--- src/rtl/mvu_nloop_agu.sv ---
// N-level nested-loop address generator: base + signed per-level jumps, per-level lengths.
// Latency: first beat is valid 1 cycle after start; then one beat per cycle.
// Backpressure: valid/ready; while valid_o && !ready_i the address, flags and counters hold.
module mvu_nloop_agu #(
  parameter int NLOOPS  = 5,
  parameter int BADDR   = 15,
  parameter int BJUMP   = 15,
  parameter int BLENGTH = 15
) (
  input  logic                      clk,
  input  logic                      rst_n,
  input  logic                      start_i,
  input  logic                      clear_i,
  input  logic [BADDR-1:0]          base_i,
  input  logic [NLOOPS*BJUMP-1:0]   jump_i,
  input  logic [NLOOPS*BLENGTH-1:0] length_i,
  output logic [BADDR-1:0]          addr_o,
  output logic                      valid_o,
  input  logic                      ready_i,
  output logic [NLOOPS-1:0]         z_o,
  output logic                      last_o,
  output logic                      busy_o,
  output logic                      done_o
);

  typedef enum logic {IDLE, RUN} state_t;

  state_t              state_q, state_d;
  logic [BADDR-1:0]    addr_q, addr_d;
  logic [BLENGTH-1:0]  cnt_q  [NLOOPS];
  logic [BLENGTH-1:0]  cnt_d  [NLOOPS];
  logic [BLENGTH-1:0]  len_q  [NLOOPS];
  logic [BLENGTH-1:0]  len_d  [NLOOPS];
  logic [BJUMP-1:0]    jump_q [NLOOPS];
  logic [BJUMP-1:0]    jump_d [NLOOPS];
  logic                done_q, done_d;
  logic                fire;
  logic                found;
  logic [BJUMP-1:0]    jsel;
  logic [BADDR-1:0]    jext;
  logic                zacc;

  assign valid_o = (state_q == RUN);
  assign fire    = valid_o && ready_i;
  assign addr_o  = addr_q;
  assign busy_o  = (state_q != IDLE);
  assign done_o  = done_q;

  // Loop-end flags: level i ends when it and every inner level have run out.
  always_comb begin
    zacc = 1'b1;
    z_o  = '0;
    for (int i = 0; i < NLOOPS; i++) begin
      zacc   = zacc && (cnt_q[i] == '0);
      z_o[i] = valid_o && zacc;
    end
    last_o = z_o[NLOOPS-1];
  end

  // Next-state: latch on start, step the lowest non-exhausted level on each fire.
  always_comb begin
    state_d = state_q;
    addr_d  = addr_q;
    cnt_d   = cnt_q;
    len_d   = len_q;
    jump_d  = jump_q;
    done_d  = 1'b0;
    found   = 1'b0;
    jsel    = '0;
    jext    = '0;
    if (clear_i) begin
      state_d = IDLE;
    end else if (state_q == IDLE) begin
      if (start_i) begin
        for (int i = 0; i < NLOOPS; i++) begin
          len_d[i]  = length_i[i*BLENGTH +: BLENGTH];
          cnt_d[i]  = length_i[i*BLENGTH +: BLENGTH];
          jump_d[i] = jump_i[i*BJUMP +: BJUMP];
        end
        addr_d  = base_i;
        state_d = RUN;
      end
    end else if (fire) begin
      // Levels below the stepping one are exactly those already at zero; they reload.
      for (int i = 0; i < NLOOPS; i++) begin
        if (!found) begin
          if (cnt_q[i] != '0) begin
            found    = 1'b1;
            cnt_d[i] = cnt_q[i] - BLENGTH'(1);
            jsel     = jump_q[i];
          end else begin
            cnt_d[i] = len_q[i];
          end
        end
      end
      for (int b = 0; b < BADDR; b++) begin
        jext[b] = jsel[(b < BJUMP) ? b : BJUMP-1];
      end
      if (found) begin
        addr_d = addr_q + jext;
      end else begin
        state_d = IDLE;
        done_d  = 1'b1;
      end
    end
  end

  // State, address, counters and latched configuration registers.
  always_ff @(posedge clk or negedge rst_n) begin
    if (!rst_n) begin
      state_q <= IDLE;
      addr_q  <= '0;
      done_q  <= 1'b0;
      for (int i = 0; i < NLOOPS; i++) begin
        cnt_q[i]  <= '0;
        len_q[i]  <= '0;
        jump_q[i] <= '0;
      end
    end else begin
      state_q <= state_d;
      addr_q  <= addr_d;
      done_q  <= done_d;
      for (int i = 0; i < NLOOPS; i++) begin
        cnt_q[i]  <= cnt_d[i];
        len_q[i]  <= len_d[i];
        jump_q[i] <= jump_d[i];
      end
    end
  end

endmodule

--- config.mk ---
export PLATFORM = ihp-sg13g2
export DESIGN_NAME = mvu_nloop_agu
export DESIGN_NICKNAME = d
export VERILOG_FILES = /design/src/rtl/mvu_nloop_agu.sv
export SDC_FILE = /design/constraint.sdc
export NUM_CORES = 1
export LEC_CHECK = 0
export ABC_AREA = 1
export BUFFER_PORTS_ARGS = -buffer_cell sg13g2_buf_2
export CORE_UTILIZATION = 53
export CTS_BUF_LIST = sg13g2_buf_2
export CTS_CLUSTER_DIAMETER = 150
export CTS_CLUSTER_SIZE = 7
export DETAILED_ROUTE_END_ITERATION = 7
export GPL_ROUTABILITY_DRIVEN = 0
export HOLD_SLACK_MARGIN = 0.03
export PLACE_DENSITY = 0.78
export SETUP_SLACK_MARGIN = 0.15
export SLEW_MARGIN = 10
export SYNTH_ARGS = -nofsm -noshare
export SYNTH_HDL_FRONTEND = slang
export SYNTH_SLANG_ARGS = --single-unit
--- constraint.sdc ---
create_clock -name clk -period 3.1 [get_ports clk]
set_clock_uncertainty 0.1 [all_clocks]
set_input_delay 0.31 -clock clk [delete_from_list [all_inputs] [get_ports clk]]
set_output_delay 0.31 -clock clk [all_outputs]
set_load 0.02 [all_outputs]
After elaboration in Yosys (flattened, before gate mapping) --
Cells that the tools add are included. W data, S select, Z words.
Word-level totals: output and inout bits 24, input bits 170, bits in registers 242, word-level logic and storage cells 124
Operators by class: multiplexer cells 64, equal/unequal tests 6, bitwise operators 2, $add $sub $neg 6, reduce and logical (&&, ||, !) cells 28
Operator list (number):
- $mux W15 | 28
- $mux W75 | 3
- $logic_not A15 Y1 | 5
- $reduce_bool A15 Y1 | 5
- $sub A15 B1 Y15 const B | 5
- $mux W1 | 33
- $reduce_and A4 Y1 | 5
- $add A15 B15 Y15 | 1
- $logic_and A1 B1 Y1 | 10
- $ne A2 B2 Y1 const B | 4
- $reduce_and A3 Y1 | 2
- $ne A2 B1 Y1 const B | 2
- $not A1 Y1 | 2
- $reduce_bool A2 Y1 | 1

Logic depth before layout (Yosys ltp) --
Gate-level depths: netlist of run 1.
word-level depth 25, depth in mapped cells 39, mapped depth without buffers 39

Worst setup path after synthesis of run 1 --
Ideal clock, no wire load.
path kind register -> register, from reg cnt_q[30] (netlist bit), to reg addr_q[14], in the netlist addr_o[14], library setup time 0.119 ns, cell stages (with the launch flop) 37, path slack -0.048 ns, data arrival time 2.929 ns, path through dfrbpq_1 -> nor3_1 -> nand2_2 -> nor2_2 -> nand2_2 -> nor2_2 -> nand4_1 -> nor3_1 -> nand2_2 -> nor3_2 -> nand3_1 -> nor2_2 -> nand2_2 -> nand2_2 -> nand2_2 -> o21ai_1 -> nand2_2 -> nand2_2 -> nand2_1 -> nand2_2 -> nand2_2 -> nand2_2 -> nand2_1 -> nand2_2 -> nand2_2 -> nand3_1 -> nand3_1 -> nand2_1 -> nand3_1 -> nand2_1 -> nand2_2 -> nand2_2 -> nand2_1 -> nand2_2 -> nand3_1 -> nand2_1 -> nand2_1
Between the ends: cells in the longest elaborated chain, start to end 18, elaborated cells between the ends (all ways) 29
RTL lines:
- start, declared | line 30 | logic [BLENGTH-1:0] cnt_q [NLOOPS];
- start signal, assigned by index | line 124 | cnt_q[i] <= cnt_d[i];
- $reduce_bool A15 Y1 (*) | line 87 | if (cnt_q[i] != '0) begin
- $mux W1 | line 87
- $mux W1 | line 86 | if (!found) begin
- $mux W1 | line 83 | end else if (fire) begin
- $mux W1 | line 73 | end else if (state_q == IDLE) begin
- $mux W1 | line 71 | if (clear_i) begin
- $mux W1 | line 86
- $mux W1 | line 83
- (+2 left out)
- $mux W15 | line 86
- $mux W15 | line 83
- $mux W15 | line 73
- $mux W15 | line 71
- $add A15 B15 Y15 | line 100 | addr_d = addr_q + jext;
- $mux W15 | line 99 | if (found) begin
- $mux W15 | line 83
- $mux W15 | line 73
- end signal, assigned | line 121 | addr_q <= addr_d;
- end, declared | line 29 | logic [BADDR-1:0] addr_q, addr_d;
Mark *: on every way between the ends. The rest lies on a longest branch, timed or not. The select of a mux whose other input is x is not followed. A chain may end at the register's enable or synchronous reset.

Final worst setup path of run 1 --
from reg cnt_q[31] (netlist bit), to reg cnt_q[42] (netlist bit)
Between the ends: cells in the longest elaborated chain, start to end 5, elaborated cells between the ends (all ways) 6
RTL lines (line):
- $sub A15 B1 Y15 / $reduce_bool A15 Y1 (equally long branches) | 89, 87
- $mux W15 (*) | 87
- $mux W15 (*) | 86
- $mux W75 (*) | 83
- $mux W75 (*) | 73
Marks and branches as above.

==> metrics.txt, run 1 <==
slowest cell on the critical path dfrbpq_1; worst-skew pair later-pin latency 0.47 ns; Gate Count Post-Synth 1498; CTS buffer count 44; post-layout min period 3.89 ns; share of cells above drive strength 1 18.5%; Iteration-0 DRC Markers 1190; grt peak-use layer Metal2; Worst R2R Start cnt_q[31]$_DFFE_PN0P_; leakage 963 nW; DRC Markers 0; clock-pin slew on the worst setup and hold paths 0.09 ns; Arrival @ worst endpoint 4.12 ns; Critical Path RT 3.33 ns; sequential share of the synthesized area 52.0%; die area 58800 µm²; H-Tree Depth 3; total global routing overflow 0; ANT nets after route 0; multiplexer share of the synthesized area 5.57%; most frequent cells in the layout buf_1, buf_2, dfrbpq_1; headroom to the max-slew limit 80.9%; CTS tree built; Crit path buffers/inverters 31; Largest delay share family, worst path buffers and inverters; reg2reg path depth 44; setup TNS -11.93 ns; chip height 242 µm; CP Launch Type flip-flop; Design Area, Final 30900 µm²; routed wire length per instance 29.1 µm; Final WS setup -0.793 ns; Placed Area 25700 µm²; Die Wd 242 µm; Hold Crit Depth 4; grt Metal3 use 18.3%; synth top area cells dfrbpq_1, o21ai_1, nand2_1, a21oi_1, mux2_1; placeable core area 42200 µm²; PwrDens 261 nW/µm²; DR vias 14100; Slew Viols, Final 0; Yosys top cell area share 52.0%; hpwl dp 39.1 mm; RSZ-0062 raised after global routing yes; Antenna Cells 0; Rows 54; failing checks negative setup slack; RR Endpoint cnt_q[42]$_DFFE_PN0P_; area added between synthesis and finish 35.6%; worst stage delay on the critical path 0.21 ns; I/O pin total 194; HP Start base_i[3]; Synthesized Nets 1668; Hold EP addr_o[3]$_DFFE_PN0P_; antenna violations before repair 0; Metal4 GRT Util 2.67%; Fillers 1759; run status finished with violations; Hold Path Class in2reg; clock sinks 242; final net count 2414; Initial Utilization 54.0%; Metal2 Use GR 34.4%; CP dominant cell by count buf_1; simple-gate portion of the synthesized area 15.7%; vias in the first global route 13300; largest net degree at the start of global routing 9; max_cap viols 0; Overall Global Routing Usage 13.4%; Seq. cell area 11900 µm²; Setup Viol. Count Final 21; CP endpoint kind flip-flop; Cell variety after synth 29; Multi-input gate area 9410 µm²; Root Driver buf_2; reg2reg setup slack -0.79 ns; Synth Area per Inst 15.2 µm²; # Taps 0; pre-CTS worst setup slack -0.189 ns; worst slew pin tran 0.480 ns; commonest non-fill, non-tap cell in the layout buf_1; max-fanout violation count 0; final worst path period share 126%; Post-Route WL 65.5 mm; final hold violation count 0; synth warn 1; routed vias/inst 6.27; CP Class reg2reg; DRT Pass-1 Iters 5; Crit Path Max Fanout 2; Post-Syn Area 22800 µm²; post-synthesis xor/xnor area fraction 1.34%; FMAX 0.257 GHz; Port Buf Inserts 193; main combinational cell family by area after synthesis compound AO/OA/AOI/OAI gates; worst vdd ir 0.00600 V; post-synthesis compound-gate area fraction 17.5%; FF+latch count, synth 242; first-pass GRT wire length 91.5 mm; leading area contributor after synthesis dfrbpq_1; number of buffers on the longest clock path 3
## layer usage
layer / up-vias / share of wire, % / wire [µm]
Metal2: 6531 / 50 / 32400
Metal4: 2 / 13 / 8210
Metal5: - / 0.0015 / 1
Metal1: 6625 / - / -
Metal3: 957 / 38 / 24800
## where the power goes
part,switching [mW],total (mW),internal (mW)
sequential,0.265,5.17,4.91
combinational,0.970,1.82,0.850
clock,0.732,1.07,0.336
## worst register-to-register path, delay by kind of cell (launching register included)
kind,cells,stage delay (ns)
compound gates,4,0.27
simple gates,9,0.90
flops,1,0.21
buf+inv,31,2.27
## repair_timing
item | CTS | global route
hold endpoints to repair | 187 | 4
endpoints found under the setup margin | 10 | 21
pin swaps | 17 | 25
resized for setup | 34 | 97
hold buffers | 164 | 4
setup buffers | 133 | 53
## how the worst max path moves through the flow
stage	from	end	slack, ns	depth (start not counted)
after global placement	cnt_q[16]$_DFFE_PN0P_	addr_o[13]$_DFFE_PN0P_	-0.07	36
after global routing	cnt_q[31]$_DFFE_PN0P_	cnt_q[42]$_DFFE_PN0P_	-0.94	44
after detailed placement	cnt_q[16]$_DFFE_PN0P_	addr_o[13]$_DFFE_PN0P_	-0.19	33
after CTS	cnt_q[60]$_DFFE_PN0P_	addr_o[13]$_DFFE_PN0P_	-0.07	34
final	cnt_q[31]$_DFFE_PN0P_	cnt_q[42]$_DFFE_PN0P_	-0.79	44
after floorplan	cnt_q[61]$_DFFE_PN0P_	addr_o[14]$_DFFE_PN0P_	-0.01	35
## state kept, by name, indices dropped and copies added (netlist names)
| name | flops |
|---|---|
| cnt_q | 75 |
| done_o | 1 |
| len_q | 75 |
| busy_o | 1 |
| jump_q | 75 |
| addr_o | 15 |
## area by class of cell
class                           count  share of cell area (%)
Clock buffer                       52                    1.53
Clock inverter                      1                  0.0352
Inverter                          213                    3.84
Multi-Input combinational cell    963                    30.4
Sequential cell                   242                    38.4
Timing Repair Buffer              780                    25.8
## cells by family after synthesis
group | Yosys count
flip-flops | 242
AND/OR/NAND/NOR | 447
buffers and inverters | 293
multiplexers | 70
AO/OA/AOI/OAI | 425
XOR/XNOR | 21
## synth_stat cells
| cell type | instances |
|---|---|
| or2_1 | 1 |
| nand3_1 | 24 |
| nand2_1 | 203 |
| nor3_1 | 18 |
| nand3b_1 | 2 |
| mux2_1 | 70 |
| a22oi_1 | 40 |
| nor2_2 | 7 |
| nor2_1 | 132 |
| a221oi_1 | 6 |
| and2_1 | 2 |
| inv_1 | 211 |
| buf_2 | 6 |
| buf_1 | 70 |
| buf_4 | 4 |
| a21oi_1 | 148 |
| a21o_1 | 9 |
| o21ai_1 | 222 |
| nand2b_1 | 7 |
| nand2_2 | 23 |
| nor3_2 | 6 |
| xnor2_1 | 14 |
| nor4_1 | 8 |
| nor2b_1 | 4 |
| xor2_1 | 7 |
| nand4_1 | 10 |
| dfrbpq_1 | 242 |
| inv_4 | 1 |
| inv_2 | 1 |
## through the flow
step / total power [mW] / utilization (%) / hold WS [ns] / cells
finish: 8.06 / 73.2 / 0.0981 / 2251
global route: 8.35 / 73.2 / 0.0367 / 2251
CTS: 7.82 / 71.0 / 0.0318 / 2194
detailed placement: 6.63 / 60.8 / 0.184 / 1844
global placement: 6.56 / 60.8 / 0.179 / 1844
floorplan: 6.08 / - / 0.166 / 1498
Note: power is estimated with default switching activity, not from simulation.
==> inputs of run 2 (changes only) <==
- CORE_UTILIZATION: 53 -> 54
- PLACE_DENSITY: 0.78 -> 0.76
- SETUP_SLACK_MARGIN: 0.15 -> 0.02
- clock period: 3.1 -> 3.59 ns (I/O delays scaled with it)
==> metrics.txt, run 2 (same netlist as run 1, synthesis figures left out) <==
commonest non-fill, non-tap cell in the layout buf_2; largest net degree at the start of global routing 9 (unchanged); max_cap viols 0 (unchanged); Flop pwr share 67.1% (+2.9 points); Rows 53 (-1.9%); H-Tree Depth 3 (unchanged); CP dominant cell by count nand2_2; hpwl dp 38.7 mm (-0.98%); Die Wd 240 µm (-0.80%); number of buffers on the longest clock path 3 (unchanged); # Taps 0 (unchanged); leakage 987 nW (+2.5%); routed vias/inst 6.12 (-2.4%); Metal4 GRT Util 0.952% (-1.7 points); die area 57800 µm² (-1.6%); largest registers cnt_q: 75 flops, jump_q: 75 flops, len_q: 75 flops; worst stage delay on the critical path 0.22 ns (about the same); worst hold slack 0.0798 ns (-0.0184 ns); Worst R2R Start cnt_q[45]$_DFFE_PN0P_; PwrDens 234 nW/µm² (-10%); headroom to the max-slew limit 81.2% (+0.37 points); first-pass GRT wire length 82.1 mm (-10%); Worst Setup SP cnt_q[45]$_DFFE_PN0P_; grt Metal3 use 17.3% (-1.0 points); Antenna Cells 0 (unchanged); HP Start length_i[74]; Hold Path Class in2reg; Iteration-0 DRC Markers 874 (-27%); final worst path period share 96.2% (-29 points); DRC Markers 0 (unchanged); clock power share 13.2% (about the same); CP endpoint kind flip-flop; area added between synthesis and finish 25.0%; Internal Power 5.12 mW (-16%); post-layout min period 3.45 ns (-0.438 ns); switch share 23.0% (-1.4 points); run status complete, no violations; Overall Global Routing Usage 12.0% (-1.4 points); antenna violations before repair 0 (unchanged); Initial Utilization 55.5% (+1.5 points); Placed Area 25100 µm² (-2.3%); Final Non-Filler Cells 2012 (-11%); CTS tree built; clock-pin slew on the worst setup and hold paths 0.09 ns (about the same); clock sinks 242 (unchanged); Metal2 Use GR 31.2% (-3.1 points); worst vdd ir 0.00499 V (-17%); Fillers 1908 (+8.5%); worst slew pin tran 0.471 ns (-0.00923 ns); Arrival @ worst endpoint 3.66 ns (-0.46 ns); CTS buffer count 44 (unchanged); Critical Path RT 3.80 ns (+0.47 ns); total global routing overflow 0 (unchanged); Port Buf Inserts 193 (unchanged); grt peak-use layer Metal2; routed wire length per instance 26.9 µm (-7.5%); pre-CTS worst setup slack -0.0341 ns (+0.155 ns); Power Total 6.66 mW (-17%); most frequent cells in the layout buf_2, dfrbpq_1, o21ai_1; chip height 240 µm (-0.80%); placed insts 1770 (-4.0%); worst-skew pair later-pin latency 0.45 ns (-0.02 ns); Crit path buffers/inverters 2 (-94%); DRT Pass-1 Iters 4 (-1); RSZ-0062 raised after global routing yes; max-fanout violation count 0 (unchanged); Largest delay share family, worst path simple AND/OR/NAND/NOR gates; CP Launch Type flip-flop; placeable core area 41100 µm² (-2.8%); I/O pin total 194 (unchanged); Crit Path Max Fanout 5 (+3); Final WS setup 0.135 ns (+0.928 ns); Setup Viol. Count Final 0 (-100%); power share of the combinational group 19.7% (-2.9 points); final hold violation count 0 (unchanged); DR vias 12300 (-13%); CP Class reg2reg; slowest cell on the critical path dfrbpq_2; FMAX 0.289 GHz (+13%); share of cells above drive strength 1 16.2% (-2.3 points); Net Switching 1.53 mW (-22%); Slew Viols, Final 0 (unchanged); ANT nets after route 0 (unchanged); Design Area, Final 28500 µm² (-7.8%); setup TNS 0 ns (+11.93 ns); Root Driver buf_2; Post-Route WL 54.1 mm (-17%); vias in the first global route 12000 (-9.3%); final net count 2178 (-9.8%); final core utilization 69.4% (-3.8 points)
run 2: cell count changes in the layout (fill, tap and decap cells not counted), sizes merged:
cell and delta:
buf -224, dlygate4sd3 -15
run 2: routing by layer:
layer | wire length (µm) | share of wire [%] | vias up
Metal4 | 3200 | 5.9 | 8
Metal1 | - | - | 6157
Metal2 | 29000 | 53 | 5681
Metal3 | 22000 | 41 | 468
Metal5 | 33 | 0.061 | -
run 2: final timing paths:
check | slack [ns] | depth (start not counted) | end
worst min-delay path | 0.08 | 3 | len_q[14]$_DFFE_PN0P_
worst max-delay path | 0.14 | 35 | addr_o[14]$_DFFE_PN0P_
max in group asynchronous | 2.24 | 5 | cnt_q[23]$_DFFE_PN0P_
worst max register to register | 0.14 | 35 | addr_o[14]$_DFFE_PN0P_
worst min register to register | 0.20 | 2 | len_q[1]$_DFFE_PN0P_
min in group asynchronous | 0.09 | 1 | len_q[49]$_DFFE_PN0P_
run 2: tightest hold or removal path: stages:
cell and delay (ns):
buf_2 0.06, inv_1 0.08, o21ai_1 0.08
run 2: power groups by stage:
stage / Clock (mW) / Sequential [mW] / Combinational, mW
after global routing: 0.976 / 4.50 / 1.45
after CTS: 0.872 / 4.46 / 1.22
final: 0.877 / 4.47 / 1.31
after global placement: 0 / 4.51 / 1.09
after detailed placement: 0 / 4.53 / 1.12
after floorplan: 0 / 4.49 / 0.763
run 2: area by class of cell:
class                      instances  area [µm²]  area share, %
sequential                       242       11900           41.6
multi-input combinational        963        9270           32.5
timing repair buffer             544        5740           20.2
inverter                         213        1170           4.11
clock buffer                      49         445           1.56
clock inverter                     1        10.9         0.0382
run 2: what timing repair did:
action                                  CTS  global route
endpoints found under the setup margin    2             9
pin swaps                                 3            21
hold buffers                            137            16
setup buffers                             3            41
endpoints found under the hold margin   138            16
resized for setup                         2            35
==> inputs of run 3 (changes only) <==
- CTS_BUF_LIST: sg13g2_buf_2 -> sg13g2_buf_4
==> metrics.txt, run 3 (same netlist as run 1, synthesis figures left out) <==
Antenna Cells 0 (unchanged); FMAX 0.289 GHz (-0.17%); Overall Global Routing Usage 10.8% (-1.1 points); Rows 53 (unchanged); DR vias 11400 (-7.1%); I/O pin total 194 (unchanged); headroom to the max-slew limit 81.9% (+0.66 points); number of buffers on the longest clock path 3 (unchanged); worst-skew pair later-pin latency 0.38 ns (-0.07 ns); DRC Markers 0 (unchanged); ANT nets after route 0 (unchanged); final worst path period share 96.4% (+0.16 points); placeable core area 41100 µm² (unchanged); Root Driver buf_4; area added between synthesis and finish 17.7%; CP dominant cell by count nand2_2; Final Non-Filler Cells 1896 (-5.8%); antenna violations before repair 0 (unchanged); Initial Utilization 55.5% (unchanged); clock-pin slew on the worst setup and hold paths 0.05 ns (-0.04 ns); setup TNS 0 ns (unchanged); total global routing overflow 0 (unchanged); Hold Path Class in2reg; Crit path buffers/inverters 3 (+1); Power Total 6.82 mW (+2.5%); Crit Path Max Fanout 5 (unchanged); # Taps 0 (unchanged); Setup Viol. Count Final 0 (unchanged); max-fanout violation count 0 (unchanged); final hold violation count 0 (unchanged); leakage 1040 nW (+5.4%); Iteration-0 DRC Markers 719 (-18%); hpwl dp 38.7 mm (unchanged); clock sinks 242 (unchanged); max_cap viols 0 (unchanged); Slew Viols, Final 0 (unchanged); worst vdd ir 0.00575 V (+15%); CTS tree built; largest registers cnt_q: 75 flops, jump_q: 75 flops, len_q: 75 flops; slowest cell on the critical path dfrbpq_2; Port Buf Inserts 193 (unchanged); CP Launch Type flip-flop; run status complete, no violations; final core utilization 65.4% (-4.1 points); Placed Area 25100 µm² (unchanged); final net count 2062 (-5.3%); Arrival @ worst endpoint 3.62 ns (-0.04 ns); Die Wd 240 µm (unchanged); placed insts 1770 (unchanged); share of cells above drive strength 1 17.0% (+0.83 points); Largest delay share family, worst path simple AND/OR/NAND/NOR gates; worst slew pin tran 0.454 ns (-0.0166 ns); routed wire length per instance 26.1 µm (-3.0%); routed vias/inst 6.03 (-1.4%); RSZ-0062 raised after global routing yes; worst stage delay on the critical path 0.21 ns (about the same); die area 57800 µm² (unchanged); most frequent cells in the layout dfrbpq_1, o21ai_1, inv_1; Post-Route WL 49.5 mm (-8.6%); commonest non-fill, non-tap cell in the layout dfrbpq_1; DRT Pass-1 Iters 4 (unchanged); largest net degree at the start of global routing 9 (unchanged); vias in the first global route 11400 (-5.5%); first-pass GRT wire length 75.0 mm (-8.6%); CP endpoint kind flip-flop; chip height 240 µm (unchanged); CP Class reg2reg; H-Tree Depth 3 (unchanged); Design Area, Final 26800 µm² (-5.8%); CTS buffer count 44 (unchanged); Critical Path RT 3.75 ns (-0.05 ns); PwrDens 254 nW/µm² (+8.8%); post-layout min period 3.46 ns (+0.00577 ns)
## run 3: final timing paths
kind / start / end / slack, ns / cells past startpoint
max reg2reg: cnt_q[46]$_DFFE_PN0P_ / addr_o[14]$_DFFE_PN0P_ / 0.13 / 32
max in group asynchronous: rst_n / cnt_q[22]$_DFFE_PN0P_ / 2.19 / 5
min reg2reg: len_q[1]$_DFFE_PN0P_ / len_q[1]$_DFFE_PN0P_ / 0.19 / 2
min in group asynchronous: rst_n / cnt_q[54]$_DFFE_PN0P_ / 0.15 / 1
min: jump_i[21] / jump_q[51]$_DFFE_PN0P_ / 0.06 / 3
max: cnt_q[46]$_DFFE_PN0P_ / addr_o[14]$_DFFE_PN0P_ / 0.13 / 32
## run 3: routing by layer
metal	vias up	global-route usage, %	wire [µm]
Metal1	5934	-	-
Metal2	5175	27.6	26500
Metal3	332	16.8	21100
Metal5	-	0	0
Metal4	0	0.219	1850
## run 3: tightest hold or removal path: stages
cell	delay [ns]
buf_2	0.06
nor2_1	0.06
a21oi_1	0.03
## run 3: repair_timing
item                       in CTS  in global routing
setup endpoints to repair       2                  9
hold buffers                    1                 30
gates resized for setup         2                 33
setup buffers                   3                 44
hold endpoints to repair        1                 30
pin swaps                       3                 21
## run 3: cell type report
cell class	count	area, µm²
Inverter	213	1170
Multi-Input combinational cell	963	9280
Sequential cell	242	11900
Fill cell	2081	14200
Timing Repair Buffer	428	3810
Clock buffer	49	711
Clock inverter	1	10.9
## run 3: per-stage QoR
stage | hold WS [ns] | setup WS, ns
final | 0.0610 | 0.129
after detailed placement | 0.184 | -0.0341
after global routing | 0.0246 | -0.184
after floorplan | 0.166 | 0.442
after CTS | 0.0340 | 0.0516
after global placement | 0.179 | 0.134
## run 3: report_power, final
part / internal [mW] / switching, mW / total (mW)
Sequential: 4.27 / 0.225 / 4.50
Clock: 0.505 / 0.614 / 1.12
Combinational: 0.536 / 0.672 / 1.21
